`src/rtl/miner_pkg.sv`:
```
// Shared types and helpers for the nonce scheduler: FSM encoding, header geometry, byte swaps.
package miner_pkg;

    localparam int unsigned HDR_WORDS  = 20;
    localparam int unsigned NONCE_WORD = 19;

    typedef enum logic [1:0] {
        StIdle,
        StStart,
        StWait,
        StCheck
    } state_e;

    function automatic logic [31:0] bswap32(input logic [31:0] w);
        return {w[7:0], w[15:8], w[23:16], w[31:24]};
    endfunction

    function automatic logic [255:0] bswap256(input logic [255:0] v);
        logic [255:0] r;
        for (int i = 0; i < 32; i++) begin
            r[8*i +: 8] = v[255-8*i -: 8];
        end
        return r;
    endfunction

endpackage

```
`src/rtl/hash_target_cmp.sv`:
```
// Registers whether the byte-reversed (little-endian) engine hash is <= target.
module hash_target_cmp
    import miner_pkg::*;
(
    input  logic         clk,
    input  logic         rst_n,
    input  logic         en,
    input  logic [255:0] hash,
    input  logic [255:0] target,
    output logic         hit
);

    always_ff @(posedge clk or negedge rst_n) begin
        if (!rst_n) begin
            hit <= 1'b0;
        end else if (en) begin
            hit <= (bswap256(hash) <= target);
        end
    end

endmodule

```
`src/rtl/sha256d_nonce_scheduler.sv`:
```
// Nonce sweep controller for one sha256d engine: header store, fetch bus, hit/exhaust tracking.
// Optional hash counter is built when MINER_STATS_EN is defined.
module sha256d_nonce_scheduler
    import miner_pkg::*;
#(
    parameter int unsigned NONCE_STEP = 1
`ifdef MINER_STATS_EN
    ,
    parameter int unsigned CNT_W = 48
`endif
) (
    input  logic               clk,
    input  logic               rst_n,
    input  logic               cfg_we,
    input  logic [4:0]         cfg_addr,
    input  logic [31:0]        cfg_wdata,
    input  logic [255:0]       target,
    input  logic [31:0]        nonce_start,
    input  logic [31:0]        nonce_end,
    input  logic               go,
    input  logic               stop,
    output logic               busy,
    output logic               found,
    output logic               exhausted,
    output logic [31:0]        found_nonce,
    output logic [255:0]       found_hash,
    output logic               sha_start,
    input  logic               sha_rq,
    input  logic [4:0]         sha_addr,
    output logic [31:0]        sha_data,
    output logic               sha_rdy,
    input  logic [255:0]       sha_hash,
    input  logic               sha_done
`ifdef MINER_STATS_EN
    ,
    output logic [CNT_W-1:0]   hash_count
`endif
);

    state_e       state_q;
    logic [31:0]  hdr_q [NONCE_WORD];
    logic [31:0]  nonce_q;
    logic [31:0]  nonce_end_q;
    logic         abort_q;
    logic [255:0] hash_q;
    logic         hit;
    logic         done_in_wait;
    logic [31:0]  remaining;
    logic         last;
    logic [31:0]  fetch_word;

    assign done_in_wait = (state_q == StWait) && sha_done;
    // Distance to the inclusive end, modulo 2^32, so wrapping ranges need no special case.
    assign remaining    = nonce_end_q - nonce_q;
    assign last         = remaining < 32'(NONCE_STEP);

    hash_target_cmp u_cmp (
        .clk    (clk),
        .rst_n  (rst_n),
        .en     (done_in_wait),
        .hash   (sha_hash),
        .target (target),
        .hit    (hit)
    );

    always_comb begin
        fetch_word = '0;
        if (sha_addr < 5'(NONCE_WORD)) begin
            fetch_word = hdr_q[sha_addr];
        end else if (sha_addr < 5'(HDR_WORDS)) begin
            fetch_word = bswap32(nonce_q);
        end
    end

    always_ff @(posedge clk or negedge rst_n) begin
        if (!rst_n) begin
            for (int i = 0; i < NONCE_WORD; i++) begin
                hdr_q[i] <= '0;
            end
            sha_rdy  <= 1'b0;
            sha_data <= '0;
        end else begin
            sha_rdy  <= sha_rq;
            sha_data <= fetch_word;
            // Word 19 is always served from the nonce counter, so it is not stored.
            if (cfg_we && !busy && (cfg_addr < 5'(NONCE_WORD))) begin
                hdr_q[cfg_addr] <= cfg_wdata;
            end
        end
    end

    always_ff @(posedge clk or negedge rst_n) begin
        if (!rst_n) begin
            state_q     <= StIdle;
            busy        <= 1'b0;
            found       <= 1'b0;
            exhausted   <= 1'b0;
            found_nonce <= '0;
            found_hash  <= '0;
            sha_start   <= 1'b0;
            nonce_q     <= '0;
            nonce_end_q <= '0;
            abort_q     <= 1'b0;
            hash_q      <= '0;
        end else begin
            sha_start <= 1'b0;
            unique case (state_q)
                StIdle: begin
                    if (go && !stop) begin
                        nonce_q     <= nonce_start;
                        nonce_end_q <= nonce_end;
                        found       <= 1'b0;
                        exhausted   <= 1'b0;
                        abort_q     <= 1'b0;
                        busy        <= 1'b1;
                        sha_start   <= 1'b1;
                        state_q     <= StStart;
                    end
                end
                StStart: begin
                    if (stop) abort_q <= 1'b1;
                    state_q <= StWait;
                end
                StWait: begin
                    if (stop) abort_q <= 1'b1;
                    if (sha_done) begin
                        hash_q <= sha_hash;
                        if (abort_q || stop) begin
                            busy    <= 1'b0;
                            state_q <= StIdle;
                        end else begin
                            state_q <= StCheck;
                        end
                    end
                end
                StCheck: begin
                    if (hit) begin
                        found       <= 1'b1;
                        found_nonce <= nonce_q;
                        found_hash  <= hash_q;
                        busy        <= 1'b0;
                        state_q     <= StIdle;
                    end else if (last) begin
                        exhausted <= 1'b1;
                        busy      <= 1'b0;
                        state_q   <= StIdle;
                    end else begin
                        nonce_q   <= nonce_q + 32'(NONCE_STEP);
                        sha_start <= 1'b1;
                        state_q   <= StStart;
                    end
                end
                default: state_q <= StIdle;
            endcase
        end
    end

`ifdef MINER_STATS_EN
    always_ff @(posedge clk or negedge rst_n) begin
        if (!rst_n) begin
            hash_count <= '0;
        end else if (done_in_wait && (hash_count != '1)) begin
            hash_count <= hash_count + 1'b1;
        end
    end
`endif

endmodule
```
`config.mk`:
```
export PLATFORM = ihp-sg13g2
export DESIGN_NAME = sha256d_nonce_scheduler
export DESIGN_NICKNAME = d
export VERILOG_FILES = /design/src/rtl/miner_pkg.sv /design/src/rtl/hash_target_cmp.sv /design/src/rtl/sha256d_nonce_scheduler.sv
export SDC_FILE = /design/constraint.sdc
export NUM_CORES = 2
export LEC_CHECK = 0
export BUFFER_PORTS_ARGS = -buffer_cell sg13g2_buf_2
export CAP_MARGIN = 15
export CORE_ASPECT_RATIO = 1.5
export CORE_MARGIN = 17
export CORE_UTILIZATION = 31
export CTS_CLUSTER_SIZE = 4
export DETAILED_ROUTE_END_ITERATION = 10
export SLEW_MARGIN = 20
export SYNTH_ARGS = -nofsm -noshare
export SYNTH_HDL_FRONTEND = slang
export SYNTH_SLANG_ARGS = --single-unit
```
`constraint.sdc`:
```
create_clock -name clk -period 3.3 [get_ports clk]
set_input_delay 0.165 -clock clk [delete_from_list [all_inputs] [get_ports clk]]
set_output_delay 0.165 -clock clk [all_outputs]
set_load 0.005 [all_outputs]
```
==> impl_metrics.env <==
export IMPL_drcViolationCount=0
export IMPL_io_pins=950
export IMPL_finalSetupViolCount=0
export IMPL_p_seq_share_pct=46.1
export IMPL_grt_pass1_vias=50174
export IMPL_most_common_layout_cells="1257 x dfrbpq_1, 1167 x mux2_1, 1013 x buf_2"
export IMPL_ys_warn_count=1
export IMPL_post_dp_hpwl_um=277000
export IMPL_well_tap_count=0
export IMPL_ys_seq_elements=1257
export IMPL_final_min_clock_period_ns=3.19
export IMPL_yosysUniqueCellTypes=39
export IMPL_antenna_found_initial=43
export IMPL_finalWeightedCongestion=0.741
export IMPL_die_w_um=526
export IMPL_ys_flop_type="dfrbpq_1"
export IMPL_cts_tree="built"
export IMPL_path_class="input pin to register"
export IMPL_required_ns=3.57
export IMPL_critPathCaptureType="register"
export IMPL_metal2_length_um=165000
export IMPL_yosys_area_top_type="dfrbpq_1"
export IMPL_irDropWorstVdd_v=0.0122
export IMPL_cts_max_path_buffers=4
export IMPL_instances_no_fill=7016
export IMPL_drt_iter0_markers=4086
export IMPL_utilization_pct=40.4
export IMPL_wl_metal4_um=23400
export IMPL_start_util_pct=31.2
export IMPL_vias_per_cell=7.15
export IMPL_pre_cts_slack_ns=0.00488
export IMPL_status="finished, final reports clean"
export IMPL_p_int_mw=52.1
export IMPL_max_freq_mhz=313
export IMPL_wl_metal3_um=155000
export IMPL_synth_area_leaders="dfrbpq_1 55%, mux2_1 19%, mux4_1 5.4%"
export IMPL_nets=7615
export IMPL_path_max_fanout=3
export IMPL_grt_pass1_wl_um=474000
export IMPL_vias=50161
export IMPL_synth_area_um2=113000
export IMPL_power_density_nw_per_um2=461
export IMPL_p_sw_share_pct=22.4
export IMPL_setup_ws_ns=0.108
export IMPL_area_delta_synth_final_pct=29.5
export IMPL_p_clk_share_pct=35.5
export IMPL_path_clk_slew_ns=0.02
export IMPL_wl_um=346000
export IMPL_skew_ns=0.0181
export IMPL_dr_pass1_iters=6
export IMPL_drv_fanout=0
export IMPL_placementRows=194
export IMPL_dieArea_um2=406000
export IMPL_pwr_share_comb_pct=18.5
export IMPL_core_area_um2=360000
export IMPL_synth_area_per_cell_um2=22.0
export IMPL_track_usage_pct=10.5
export IMPL_startpoint_type="input pin"
export IMPL_cts_htree_levels=6
export IMPL_hold_path_class="input pin to register"
export IMPL_worstPathArrival_ns=3.47
export IMPL_layout_drive_gt1_share_pct=20.6
export IMPL_switching_power_mw=15.0
export IMPL_drv_slew=0
export IMPL_top_layer_used="Metal5"
export IMPL_leakage_nw=14800
export IMPL_synthCells=5114
export IMPL_post_place_cells=6245
export IMPL_fin_tns_setup_ns=0
export IMPL_io_buffers=949
export IMPL_synth_top_area_share_pct=54.7
export IMPL_timing_final_crit_share_pct=96.7
export IMPL_cts_sinks=1257
export IMPL_ant_nets=0
export IMPL_stdcell_area_um2=146000
export IMPL_rsz0062_at_grt="no"
export IMPL_hold_viol=0
export IMPL_grt_ovfl_total=0
export IMPL_die_h_um=772
export IMPL_cts_buffers=388
export IMPL_cts_root_buf="buf_16"
export IMPL_wl_per_cell_um=49.3
export IMPL_post_dp_cell_area_um2=122000
export IMPL_seq_area_frac_synth_pct=54.7
export IMPL_final_common_cell="dfrbpq_1"
export IMPL_synth_nets=5739
export IMPL_clk_latency_ns=0.41
export IMPL_relSlewSlack_pct=66.0
export IMPL_grt_max_degree=9
export IMPL_max_cap_violations=0
export IMPL_tightest_slew_ns=0.852
[synthesized netlist by cell type, types with 18 or more instances]
cell type / n
dfrbpq_1: 1257
mux2_1: 1167
buf_1: 380
o21ai_1: 310
nand2_1: 241
nand2b_1: 185
inv_1: 165
mux4_1: 160
nor2_1: 160
nor2b_1: 154
a21oi_1: 120
a22oi_1: 84
xnor2_1: 80
xor2_1: 77
nor3_1: 69
a221oi_1: 68
nand4_1: 60
nand3b_1: 54
nand3_1: 48
nor4_1: 48
buf_2: 41
or2_1: 27
buf_8: 26
a21o_1: 24
buf_4: 21
and2_1: 18
and4_1: 18
[critical path, cell delays in order]
cell           delay (ns)
dlygate4sd3_1        0.40
buf_2                0.11
xor2_1               0.11
nor3_1               0.30
nand4_1              0.48
nor4_2               0.36
inv_1                0.08
or4_1                0.25
nor4_1               0.49
nand4_1              0.25
a21oi_1              0.21
or4_1                0.18
a221oi_1             0.08
[layer usage]
layer   global-route usage (%)  up-vias
Metal5                  0.0881        -
Metal4                    1.47      156
Metal1                       -    23206
Metal2                    24.4    24480
Metal3                    17.0     2319
[flip-flops by register name (all words and copies together), names as in the netlist, 2 cells and up]
name and flops:
state_q 2, nonce_end_q 32, sha_data 32, hdr_q 608, hash_q 256, nonce_q 32, found_hash 256, found_nonce 32
[path summary, 6_finish.rpt]
path / depth (start not counted) / start / slack (ns) / end
min in group asynchronous: 2 / rst_n / 0.15 / hdr_q[232]
worst min-delay path: 3 / sha_hash[42] / 0.12 / hash_q[42]
max in group asynchronous: 6 / rst_n / 2.03 / hash_q[253]
worst max register to register: 16 / nonce_q[9] / 0.19 / nonce_q[5]
worst min register to register: 2 / hash_q[11] / 0.28 / hash_q[11]
worst max-delay path: 13 / sha_hash[111] / 0.11 / u_cmp.hit
[logic make-up (layout without fill, tap and decap cells)]
logic type / Yosys count / after routing / share of synthesized area (%)
compound gates: 607 / 607 / 5.44
mux: 1327 / 1327 / 24.2
xor+xnor: 157 / 157 / 2.02
other cells: 0 / 21 / 0
simple gates: 1130 / 1130 / 9.11
flops: 1257 / 1257 / 54.7
buf+inv: 636 / 2517 / 4.49
[cell type report]
class                           instances  area [um^2]
Antenna cell                           21          114
Clock buffer                          393        17800
Clock inverter                          2         12.7
Fill cell                           20483       215000
Inverter                              166          909
Multi-Input combinational cell       3221        45900
Sequential cell                      1257        61600
Timing Repair Buffer                 1956        19400
[power by group through the flow]
stage / Clock [mW] / Combinational [mW] / Sequential, mW
finish: 23.8 / 12.4 / 30.9
detailed placement: 0 / 11.8 / 31.0
floorplan: 0 / 7.93 / 29.9
global placement: 0 / 11.7 / 30.8
global route: 24.5 / 13.3 / 31.3
CTS: 23.7 / 12.2 / 30.9
[repair_timing]
action,in CTS,in global routing
setup endpoints to repair,0,3
hold buffers,355,0
gates resized for setup,0,1
setup buffers,0,0
hold endpoints to repair,455,0
[through the flow]
stage               power (mW)  hold WS, ns
floorplan                 37.8        0.197
detailed placement        42.8        0.257
finish                    67.1        0.124
global route              69.1       0.0234
global placement          42.5        0.257
CTS                       66.9       0.0105
Note: power is estimated with default switching activity, not from simulation.
